### src/rtl/hazard_scoreboard.sv
// ============================================================================
// Module      : hazard_scoreboard
// Description : Shift-register scoreboard tracking in-flight writes EX..WB;
//               produces the decode stall, EX forwarding selects and
//               saturating stall/flush performance counters.
// Revision    : 1.0
// ============================================================================
`default_nettype none

module hazard_scoreboard #(
    parameter int REG_AW     = 3,
    parameter int DEPTH      = 3,
    parameter int ALU_READY  = 2,
    parameter int LOAD_READY = 3,
    parameter int SELW       = 2,
    parameter int CNT_W      = 16
) (
    input  logic              clk,
    input  logic              RESET,
    input  logic              i_id_valid,
    input  logic [REG_AW-1:0] i_id_rs,
    input  logic [REG_AW-1:0] i_id_rd,
    input  logic              i_id_use_rs,
    input  logic              i_id_use_rd,
    input  logic              i_id_wr_en,
    input  logic [REG_AW-1:0] i_id_wr_addr,
    input  logic              i_id_is_load,
    input  logic              i_flush,
    input  logic              i_clr_counts,
    output logic              o_stall,
    output logic              o_ex_valid,
    output logic [SELW-1:0]   o_fwd_src_sel,
    output logic [SELW-1:0]   o_fwd_dst_sel,
    output logic [CNT_W-1:0]  o_stall_count,
    output logic [CNT_W-1:0]  o_flush_count
);

    // Write-tracking fields for every stage 1..DEPTH
    logic              r_valid   [1:DEPTH];
    logic              r_wr_en   [1:DEPTH];
    logic [REG_AW-1:0] r_wr_addr [1:DEPTH];
    logic              r_is_load [1:DEPTH];

    // Source fields are only ever consulted in EX, so they are kept for stage 1 only
    logic [REG_AW-1:0] r_ex_rs;
    logic [REG_AW-1:0] r_ex_rd;
    logic              r_ex_use_rs;
    logic              r_ex_use_rd;

    logic [CNT_W-1:0]  r_stall_count;
    logic [CNT_W-1:0]  r_flush_count;

    logic              w_hazard;
    logic              w_accept;

    function automatic int ready_stage(input logic is_load);
        return is_load ? LOAD_READY : ALU_READY;
    endfunction

    always_comb begin
        w_hazard = 1'b0;
        for (int s = 1; s <= DEPTH; s++) begin
            if (r_valid[s] && r_wr_en[s] && ((s + 1) < ready_stage(r_is_load[s])) &&
                ((i_id_use_rs && (i_id_rs == r_wr_addr[s])) ||
                 (i_id_use_rd && (i_id_rd == r_wr_addr[s])))) begin
                w_hazard = 1'b1;
            end
        end
    end

    assign o_stall  = i_id_valid & w_hazard & ~i_flush;
    assign w_accept = i_id_valid & ~o_stall & ~i_flush;

    // Scan oldest to youngest so the youngest ready writer is the last assignment
    always_comb begin
        o_fwd_src_sel = '0;
        o_fwd_dst_sel = '0;
        for (int s = DEPTH; s >= 2; s--) begin
            if (r_valid[s] && r_wr_en[s] && (s >= ready_stage(r_is_load[s]))) begin
                if (r_valid[1] && r_ex_use_rs && (r_wr_addr[s] == r_ex_rs)) begin
                    o_fwd_src_sel = SELW'(s);
                end
                if (r_valid[1] && r_ex_use_rd && (r_wr_addr[s] == r_ex_rd)) begin
                    o_fwd_dst_sel = SELW'(s);
                end
            end
        end
    end

    always_ff @(posedge clk or posedge RESET) begin
        if (RESET) begin
            for (int s = 1; s <= DEPTH; s++) begin
                r_valid[s]   <= 1'b0;
                r_wr_en[s]   <= 1'b0;
                r_wr_addr[s] <= '0;
                r_is_load[s] <= 1'b0;
            end
            r_ex_rs     <= '0;
            r_ex_rd     <= '0;
            r_ex_use_rs <= 1'b0;
            r_ex_use_rd <= 1'b0;
        end else begin
            for (int s = DEPTH; s >= 2; s--) begin
                r_valid[s]   <= r_valid[s-1];
                r_wr_en[s]   <= r_wr_en[s-1];
                r_wr_addr[s] <= r_wr_addr[s-1];
                r_is_load[s] <= r_is_load[s-1];
            end
            r_valid[1]   <= w_accept;
            r_wr_en[1]   <= w_accept & i_id_wr_en;
            r_wr_addr[1] <= w_accept ? i_id_wr_addr : '0;
            r_is_load[1] <= w_accept & i_id_is_load;
            r_ex_rs      <= w_accept ? i_id_rs : '0;
            r_ex_rd      <= w_accept ? i_id_rd : '0;
            r_ex_use_rs  <= w_accept & i_id_use_rs;
            r_ex_use_rd  <= w_accept & i_id_use_rd;
        end
    end

    always_ff @(posedge clk or posedge RESET) begin
        if (RESET) begin
            r_stall_count <= '0;
            r_flush_count <= '0;
        end else if (i_clr_counts) begin
            r_stall_count <= '0;
            r_flush_count <= '0;
        end else begin
            if (o_stall && (r_stall_count != {CNT_W{1'b1}})) begin
                r_stall_count <= r_stall_count + 1'b1;
            end
            if (i_flush && (r_flush_count != {CNT_W{1'b1}})) begin
                r_flush_count <= r_flush_count + 1'b1;
            end
        end
    end

    assign o_ex_valid    = r_valid[1];
    assign o_stall_count = r_stall_count;
    assign o_flush_count = r_flush_count;

endmodule

`default_nettype wire

### config.mk
export PLATFORM = asap7
export DESIGN_NAME = hazard_scoreboard
export DESIGN_NICKNAME = d
export VERILOG_FILES = /design/src/rtl/hazard_scoreboard.sv
export SDC_FILE = /design/constraint.sdc
export NUM_CORES = 1
export LEC_CHECK = 0
export ABC_AREA = 1
export BUFFER_PORTS_ARGS = -buffer_cell BUFx3_ASAP7_75t_R
export CELL_PAD_IN_SITES_DETAIL_PLACEMENT = 0
export CELL_PAD_IN_SITES_GLOBAL_PLACEMENT = 1
export CORE_MARGIN = 1.2
export CORE_UTILIZATION = 30
export CORNER = TC
export DETAILED_ROUTE_END_ITERATION = 8
export PLACE_DENSITY_LB_ADDON = 0.2
export SLEW_MARGIN = 20
export SYNTH_ARGS = -nofsm -noshare
export SYNTH_HDL_FRONTEND = slang
export SYNTH_SLANG_ARGS = --single-unit
### constraint.sdc
# times in ps, capacitances in fF
create_clock -name clk -period 310 [get_ports clk]
set_input_delay 0 -clock clk [delete_from_list [all_inputs] [get_ports clk]]
set_output_delay 0 -clock clk [all_outputs]
set_load 1 [all_outputs]
==> qor.txt, run 1 <==
Run status: finished clean
Routability cong.: 0.539
Mapped cell area: 53.6 sq um
Synth warn: 1
Power density over the cells: 5210 nW/um^2
Hold Crit Depth: 5
Max-cap violation count: 0
Period utilisation layout: 94.9%
Top cell type by total area after synthesis: DFFASRHQNx1
Seq cells post-synth: 57
PnR worst setup slack: 15.9 ps
Clk Latency, worst-skew pair: 63 ps
Worst hold path type: input port to register
Share of cells above drive strength 1: 37.0%
WS Path Type: register to output port
CTS tree: built
Final hold vios: 0
Total power: 0.366 mW
I/O Pins: 56
Reg2reg end: r_ex_use_rs$_DFF_PP0_
Vias in the first global route: 3775
Clk root buf: BUFx4
Synth unique cells: 28
Die Wd: 15.8 microns
Clock slew at reported path FFs: 21 ps
Setup crit end kind: output port
Dpl hpwl: 809 microns
R2R Path Start: r_wr_addr[8]$_DFF_PP0_
Yosys top cell area share: 40.3%
Hold Crit Start: i_id_wr_addr[2]
Fillers: 918
RSZ-0062 raised after global routing: no
Max FO, Critical Path: 8
TNS Setup: 0 ps
# diodes: 0
Async SR Flop Fraction: 100%
Leakage: 54.7 nW
CTS buffer count: 9
FF+latch area: 21.6 sq um
Placed instance area: 64.4 sq um
First-pass GRT wire length: 1.75 mm
Skew final: 3.64 ps
Multi-input gate area: 28.5 sq um
Die Ht: 15.8 microns
CP required: 310 ps
H-Tree Depth: 3
Syn Area/Cell: 0.138 sq um
Most used flip-flop cell after synthesis: DFFASRHQNx1
Routed Antenna Nets: 0
Top post-synthesis cells by area: DFFASRHQNx1 40%, NAND2x1 9.5%, NOR2x1 8.2%, XOR2x2 6.6%, AOI21x1 5.2%
Path depth of the worst reg2reg path: 7
Least-Margin Pin Slew: 119 ps
Fin Hold WS: 4.52 ps
Sequential fraction of the synthesis area: 40.3%
Deepest clock path buffer count: 2
WP data arrival: 294 ps
TritonRoute pass-1 iters: 4
Slew HR: 62.9%
DRC Markers: 0
Area grow syn2layout: 31.2%
First DRT Iteration DRCs: 50
Routed via count: 3742
Vias/cell: 5.54
Maximum vdd drop: 1.81 mV
DP Worst Slack: 23.8 ps
Port Buffers: 55
Pin count of the biggest net entering global routing: 58
Flop2flop setup slack: 17 ps
DIE AREA: 248 sq um
# clock sinks: 57
Max-slew violation count: 0
Routed len/inst: 1.58 microns
Max Fclk: 3.40 GHz
DRT Wirelength: 1.07 mm
Worst Hold End: r_wr_addr[8]$_DFF_PP0_
Gate Count Post-Synth: 388
Overall routing resource usage: 5.60%
Critical Path Start Type: register
Initial core utilization: 31.1%
GR Overflow Total: 0
Nets@finish: 593
Fin area: 70.3 sq um
Core Footprint: 172 sq um
Tmin final: 294 ps
Row cnt: 48
Final setup fails: 0
state kept, by name, summed over array words and instances, names as in the netlist:
signal	flops
o_flush_count	16
r_ex_rs	3
r_is_load	2
o_ex_valid	1
r_ex_use_rd	1
o_stall_count	16
r_ex_use_rs	1
r_valid	2
r_wr_en	3
r_wr_addr	9
r_ex_rd	3
routing by layer:
metal / vias to the layer above / track usage (%) / wire (microns)
M7: - / 0 / 0
M6: 0 / 0 / 0
M5: 0 / 1.82 / 38
M4: 44 / 2.16 / 70
M3: 128 / 11.3 / 528
M2: 2058 / 12.0 / 428
M1: 1512 / - / -
timing repair:
action	CTS	global route
setup buffers	2	3
endpoints found under the setup margin	1	1
gates resized for setup	0	2
hold buffers	48	4
pin swaps	0	0
hold endpoints to repair	92	4
layout make-up:
| cell class | count | area share (%) |
|---|---|---|
| clock buffers | 11 | 1.85 |
| multi-input cells | 262 | 40.6 |
| tie cells | 57 | 3.55 |
| well taps | 96 | 3.98 |
| clock inverters | 4 | 0.456 |
| repair buffers | 126 | 14.8 |
| inverters | 62 | 4.11 |
| flip-flops and latches | 57 | 30.7 |
power breakdown:
part	switching (mW)	total [mW]	internal, mW
Sequential	0.00367	0.135	0.132
Clock	0.0874	0.169	0.0817
Combinational	0.0317	0.0617	0.0300
Total	0.123	0.366	0.243
layout by cell type, fill, tap and decap left out, types with 3 or more instances in the layout:
master	count
OAI21x1	21
AND2x2	21
AND3x1	7
NOR2x1	50
INVx1	56
INVx2	5
XOR2x2	22
BUFx4	9
OR4x1	3
NAND2x2	3
BUFx2	52
NAND3x1	10
XNOR2x2	12
OA21x2	3
NOR2x2	4
BUFx3	72
NOR3x1	4
DFFASRHQNx1	57
TIEHIx1	57
NAND2x1	58
AND4x1	3
AOI21x1	24
AO21x1	11
Yosys cell counts, drive strengths merged (3+ instances only):
library cell   n
AND3           7
INV           62
OR4            3
OA21           3
AO21          11
NAND2         61
NOR2          54
DFFASRHQN     57
AND4           3
AND2          22
XNOR2         12
NAND3         10
BUF            6
XOR2          22
OAI21         21
NOR3           4
AOI21         24
logic make-up (layout without fill, tap and decap cells):
group	Yosys count	after routing	share of synthesized area, %
buffers and inverters	68	203	6.37
DFF	57	57	40.3
xor gates and xnor gates	34	34	10.2
and+or+nand+nor	167	167	30.2
other	1	57	0.0817
AOI/OAI and AO/OA	61	61	12.8
how the worst max path moves through the flow:
stage,to,start,cells past startpoint,slack [ps]
CTS,o_stall,r_wr_addr[8]$_DFF_PP0_,6,0.6
floorplan,o_stall_count[10]$_DFFE_PP0P_,o_stall_count[1]$_DFFE_PP0P_,8,22
detailed placement,o_stall_count[10]$_DFFE_PP0P_,o_stall_count[4]$_DFFE_PP0P_,8,24
global placement,o_stall_count[13]$_DFFE_PP0P_,o_stall_count[4]$_DFFE_PP0P_,8,28
finish,o_stall,r_wr_addr[8]$_DFF_PP0_,6,16
global route,o_stall,r_wr_addr[8]$_DFF_PP0_,6,1
worst max-delay path: stages (launching register included):
cell and delay (ps):
DFFASRHQNx1 77, XNOR2x2 45, NOR2x1 12, NAND2x1 11, AOI21x1 30, BUFx6f 33, BUFx3 20
per-stage QoR:
| step | utilization [%] | instances |
|---|---|---|
| floorplan | - | 444 |
| global placement | 37.4 | 603 |
| detailed placement | 37.4 | 603 |
| CTS | 40.5 | 668 |
| global route | 40.8 | 675 |
| finish | 40.8 | 675 |
(Power assumes the default switching activity.)
==> inputs of run 2 (changes only) <==
--- a/config.mk
+++ b/config.mk
@@ -5,7 +5,6 @@
 export SDC_FILE = /design/constraint.sdc
 export NUM_CORES = 1
 export LEC_CHECK = 0
-export ABC_AREA = 1
 export BUFFER_PORTS_ARGS = -buffer_cell BUFx3_ASAP7_75t_R
 export CELL_PAD_IN_SITES_DETAIL_PLACEMENT = 0
 export CELL_PAD_IN_SITES_GLOBAL_PLACEMENT = 1
==> run 2 against run 1 <==
Effect of this change: cell area decreased by 14%; synthesized cell count decreased by 23%; setup slack got worse by 8.9 ps; cell count decreased by 14%; clock skew decreased by 0.51 ps; clock power increased by 18%; global-route usage increased by 0.19 points; combinational power decreased by 20%; count of clock-buffer cells in the layout increased by 4; sequential share of layout area increased by 4.9 points; critical path type is now register to register; largest cell class is now registers.
==> qor.txt, run 2 <==
Run status: finished clean
DRT Wirelength: 964 microns
Max Fclk: 3.30 GHz
GR Overflow Total: 0
Adder-Cell Fraction of Synth Area: 0%
Routed len/inst: 1.67 microns
Syn Area/Cell: 0.146 sq um
Most used flip-flop cell after synthesis: DFFASRHQNx1
Routability cong.: 0.510
CTS buffer count: 9
TritonRoute pass-1 iters: 3
Synth unique cells: 27
First DRT Iteration DRCs: 52
Simple-gate share of the synthesized area: 22.6%
Fillers: 785
Combinational family with the most area after synthesis: simple AND/OR/NAND/NOR gates
Fin Hold WS: 2.45 ps
Synth warn: 1
Total power: 0.383 mW
Power density over the cells: 6330 nW/um^2
NetSw: 0.107 mW
Slew HR: 69.8%
Most frequent cells in the layout: 78 x BUFx3, 57 x DFFASRHQNx1, 57 x TIEHIx1
Vias/cell: 5.72
Clock slew at reported path FFs: 20 ps
Skew final: 3.12 ps
Top post-synthesis cells by area: DFFASRHQNx1 50%, INVx1 5.7%, XNOR2x2 5.2%, AND2x2 4.2%, AO21x1 3.8%
Final setup fails: 0
Routed Antenna Nets: 0
Top cell type by total area after synthesis: DFFASRHQNx1
Die Ht: 14.4 microns
Hold Crit Start: i_flush
Placed instance area: 54.8 sq um
CTS tree: built
H-Tree Depth: 3
Clock share of power: 51.8%
Overall routing resource usage: 5.79%
Worst hold path type: input port to register
Die Wd: 14.4 microns
Most common cell after layout, fill and taps aside: BUFx3
Initial core utilization: 30.5%
Maximum vdd drop: 2.30 mV
# diodes: 0
Row cnt: 44
Max-slew violation count: 0
Routed via count: 3307
Area grow syn2layout: 39.3%
DIE AREA: 208 sq um
Tmin final: 303 ps
Max-cap violation count: 0
I/O Pins: 56
Clk root buf: BUFx4
Yosys top cell area share: 49.7%
Period utilisation layout: 97.7%
Logic pwr share: 12.9%
Internal: 0.276 mW
Deepest clock path buffer count: 2
Share of cells above drive strength 1: 44.3%
Port Buffers: 55
Sequential power share: 35.3%
Pin count of the biggest net entering global routing: 48
Xor/xnor share of the synthesized area: 7.75%
Nets@finish: 504
Setup crit end kind: register
CP required: 366 ps
DRC Markers: 0
Clk Latency, worst-skew pair: 62 ps
WP data arrival: 359 ps
Switching Share: 27.9%
Max FO, Critical Path: 10
Compound-Gate Fraction of Synth Area: 12.2%
Sequential fraction of the synthesis area: 49.7%
Least-Margin Pin Slew: 96.6 ps
Layout Cells excl Fill: 578
# clock sinks: 57
Placed cell count: 511
Dpl hpwl: 672 microns
WS Path Type: register to register
Commonest cells post-synth: 57 x DFFASRHQNx1, 57 x INVx1, 21 x AND2x2
Vias in the first global route: 3187
Mapped cell area: 43.5 sq um
Seq cells post-synth: 57
Critical Path Start Type: register
Async SR Flop Fraction: 100%
CP startpoint: o_stall_count[5]$_DFFE_PP0P_
R2R Path Start: o_stall_count[5]$_DFFE_PP0P_
Leakage: 49.7 nW
First-pass GRT wire length: 1.54 mm
Final hold vios: 0
Fin area: 60.6 sq um
Gate Count Post-Synth: 298
Core Footprint: 142 sq um
==> run 2: cell count changes after synthesis, sizes merged, moves of 6 or more <==
cell   previous run  this run
AND3              7        17
AO21             11        19
AOI21            24         3
NAND2            61        10
NAND3            10         1
NOR2             54        15
OA211             0        13
OAI21            21         3
OR3               2         8
OR4               3        13
XOR2             22         7
==> run 2: logic make-up after synthesis <==
group,Yosys count
AOI/OAI and AO/OA,49
xor gates and xnor gates,21
buffers and inverters,67
DFF,57
other,1
and+or+nand+nor,103
==> run 2: path summary, 6_finish.rpt <==
| path | end | slack, ps | depth (start not counted) |
|---|---|---|---|
| setup / recovery | o_stall_count[6]$_DFFE_PP0P_ | 7 | 6 |
| hold / removal | o_flush_count[1]$_DFFE_PP0P_ | 2 | 4 |
| setup reg to reg | o_stall_count[6]$_DFFE_PP0P_ | 7 | 6 |
| hold reg to reg | r_wr_en[0]$_DFF_PP0_ | 49 | 1 |
| max in group asynchronous | o_flush_count[9]$_DFFE_PP0P_ | 259 | 6 |
| min in group asynchronous | o_stall_count[4]$_DFFE_PP0P_ | 10 | 6 |
==> run 2: metrics by stage <==
stage	setup TNS (ps)	util [%]	setup slack (ps)
floorplan	0	-	4.21
global placement	0	38.5	10.6
detailed placement	0	38.5	7.66
CTS	0	42.4	0.0494
global route	-0.0219	42.5	-0.0219
finish	0	42.5	6.99
==> run 2: routing by layer <==
metal,vias up,track usage (%),routed length [microns],part of all wire (%)
M7,-,0,0,0
M6,0,0,0,0
M5,2,2.79,47,4.9
M4,42,2.01,55,5.7
M3,112,10.8,451,47
M2,1854,12.9,409,42
M1,1297,-,-,-
==> run 2: layout make-up <==
| class | count | area (sq um) | share of cell area, % |
|---|---|---|---|
| sequential | 57 | 21.6 | 35.7 |
| multi-input combinational | 173 | 18.5 | 30.5 |
| timing repair buffer | 131 | 10.9 | 18.0 |
| tap | 88 | 2.57 | 4.24 |
| inverter | 57 | 2.52 | 4.16 |
| tie | 57 | 2.49 | 4.12 |
| clock buffer | 15 | 1.98 | 3.27 |
==> run 2: critical path: stages, from the launching register on <==
cell and delay (ps):
DFFASRHQNx1 62, OR5x1 59, OR5x1 60, BUFx6f 27
OA211x2 34, AO21x1 21, OA211x2 34
==> run 2: power groups by stage <==
stage	registers [mW]	logic, mW	clock network (mW)
after global routing	0.135	0.0523	0.211
after detailed placement	0.139	0.0390	0
final	0.135	0.0494	0.199
after CTS	0.135	0.0494	0.202
after floorplan	0.139	0.0276	0
after global placement	0.139	0.0389	0
==> run 2: what timing repair did <==
item,in CTS,in global routing
resized for setup,0,1
setup buffers,0,2
cloned,1,0
hold buffers,49,0
setup endpoints to repair,1,4
endpoints found under the hold margin,84,0
==> inputs of run 3 (changes only) <==
==> constraint.sdc (replaced) <==
# times in ps, capacitances in fF
create_clock -name clk -period 370 [get_ports clk]
set_input_delay 0 -clock clk [delete_from_list [all_inputs] [get_ports clk]]
set_output_delay 0 -clock clk [all_outputs]
set_load 1 [all_outputs]
==> run 3 against run 2 <==
Effect of this change: sequential share of layout area up 1.4 points; first-iteration DRC count down 33%; count of clock-buffer cells in the layout down 2; core utilization down 1.6 points; via count down 3.2%; sequential power down 16%; global-route usage down 0.10 points; clock power down 22%; setup slack better by 22 ps; critical path type is now register to output port.
==> qor.txt, run 3 (synthesis gave the netlist of run 2 again) <==
Routed len/inst: 1.65 microns
Clk root buf: BUFx4
Worst path depth: 6
CP startpoint: r_wr_addr[6]$_DFF_PP0_
Setup crit end kind: output port
TNS Setup: 0 ps
RSZ-0062 raised after global routing: no
I/O Pins: 56
Family with the most delay on the worst path: buffers and inverters
Core Footprint: 142 sq um
CP Cell Sequence: XNOR2x2 > OR4x1 > AO21x1 > INVx1 > BUFx3 > BUFx3
Die Ht: 14.4 microns
CTS tree: built
First DRT Iteration DRCs: 35
Port Buffers: 55
TritonRoute pass-1 iters: 3
Run status: finished clean
Slew HR: 43.6%
Skew final: 3.83 ps
Path depth of the worst reg2reg path: 7
CP endpoint: o_stall
Max-cap violation count: 0
Dpl hpwl: 658 microns
Placed cell count: 490
Fillers: 770
Layout Cells excl Fill: 557
Switching Share: 30.3%
Max stage delay on crit path: 71 ps
CTS buffer count: 9
Area grow syn2layout: 34.2%
H-Tree Depth: 3
Share of cells above drive strength 1: 41.6%
Flop2flop setup slack: 38 ps
Vias/cell: 5.75
Crit-path most repeated cell: BUFx3
Max Fclk: 2.93 GHz
# clock sinks: 57
CP required: 370 ps
Deepest clock path buffer count: 2
R2R Path Start: r_wr_addr[6]$_DFF_PP0_
DIE AREA: 208 sq um
Overall routing resource usage: 5.69%
Maximum vdd drop: 1.77 mV
WP data arrival: 341 ps
Critical path's slowest cell: DFFASRHQNx1
Final hold vios: 0
Period utilisation layout: 92.1%
Least-Margin Pin Slew: 180 ps
Post-CTS Repair Setup Buffers: 0
NetSw: 0.0935 mW
Clock share of power: 50.6%
Power density over the cells: 5280 nW/um^2
Most common cell after layout, fill and taps aside: BUFx3
Die Wd: 14.4 microns
# diodes: 0
Critical Path Start Type: register
DRT Wirelength: 920 microns
Clock slew at reported path FFs: 20 ps
Logic pwr share: 12.5%
Final design utilization: 41.0%
GR Overflow Total: 0
Pin count of the biggest net entering global routing: 36
Most frequent cells in the layout: 58 x BUFx3, 57 x DFFASRHQNx1, 57 x TIEHIx1
Max-slew violation count: 0
Final setup fails: 0
Vias in the first global route: 3142
Routed via count: 3200
WS Path Type: register to output port
Leakage: 45.1 nW
Fin Hold WS: 2.93 ps
Routability cong.: 0.501
Row cnt: 44
First-pass GRT wire length: 1.50 mm
Routed Antenna Nets: 0
Internal: 0.215 mW
Max FO, Critical Path: 23
Reg2reg end: o_stall_count[14]$_DFFE_PP0P_
Sequential power share: 36.9%
Tmin final: 341 ps
Worst hold path type: input port to asynchronous set/reset pin
Total power: 0.308 mW
Clk Latency, worst-skew pair: 63 ps
Nets@finish: 482
DRC Markers: 0
Buf/Inv on CP: 3
Initial core utilization: 30.5%
[run 3: cell type report]
type / instances / area [sq um] / area share [%]
tie cells: 57 / 2.49 / 4.27
well taps: 88 / 2.57 / 4.40
flip-flops and latches: 57 / 21.6 / 37.0
inverters: 57 / 2.51 / 4.30
multi-input cells: 173 / 18.5 / 31.7
repair buffers: 109 / 8.79 / 15.1
clock buffers: 13 / 1.65 / 2.82
clock inverters: 3 / 0.248 / 0.425
[run 3: worst register-to-register path, delay by kind of cell, from the launching register on]
family                    cells  stage delay [ps]
and+or+nand+nor               2               96
buffers and inverters         2               55
xor gates and xnor gates      1               42
AOI/OAI and AO/OA             2               52
DFF                           1               71
[run 3: per-stage QoR]
stage | area, sq um | worst slack (ps)
finish | 58.4 | 29.1
global route | 58.4 | 13.1
CTS | 58.1 | 27.5
detailed placement | 52.8 | 45.2
global placement | 52.8 | 48.2
floorplan | 45.9 | 64.2
[run 3: worst min-delay path by stage]
stage,from,end,slack (ps)
final,RESET,o_stall_count[3]$_DFFE_PP0P_,3
after global routing,i_id_wr_addr[2],r_wr_addr[8]$_DFF_PP0_,0.01
after CTS,i_flush,o_flush_count[1]$_DFFE_PP0P_,0.01
after detailed placement,i_id_is_load,r_is_load[2]$_DFF_PP0_,22
after global placement,i_id_wr_addr[2],r_wr_addr[8]$_DFF_PP0_,23
after floorplan,i_id_rd[2],r_ex_rd[2]$_DFF_PP0_,7
[run 3: power groups by stage]
stage                     clock [mW]  sequential (mW)  combinational (mW)
after global routing           0.167            0.114              0.0408
final                          0.156            0.114              0.0384
after global placement             0            0.117              0.0303
after floorplan                    0            0.116              0.0232
after detailed placement           0            0.117              0.0303
after CTS                      0.159            0.114              0.0381
[run 3: repair_timing]
| item | 4_1_cts | 5_1_grt |
|---|---|---|
| endpoints found under the setup margin | 0 | 0 |
| hold buffers | 48 | 3 |
| resized for setup | 0 | 0 |
| hold endpoints to repair | 61 | 3 |
[run 3: per-layer routing]
layer | GRT usage [%] | wire [microns] | share of wire [%] | up-vias
M1 | - | - | - | 1254
M2 | 12.2 | 377 | 41 | 1774
M3 | 10.6 | 435 | 47 | 130
M4 | 2.01 | 55 | 6.0 | 42
M5 | 3.28 | 51 | 5.5 | 0
M6 | 0 | 0 | 0 | 0
M7 | 0 | 0 | 0 | -
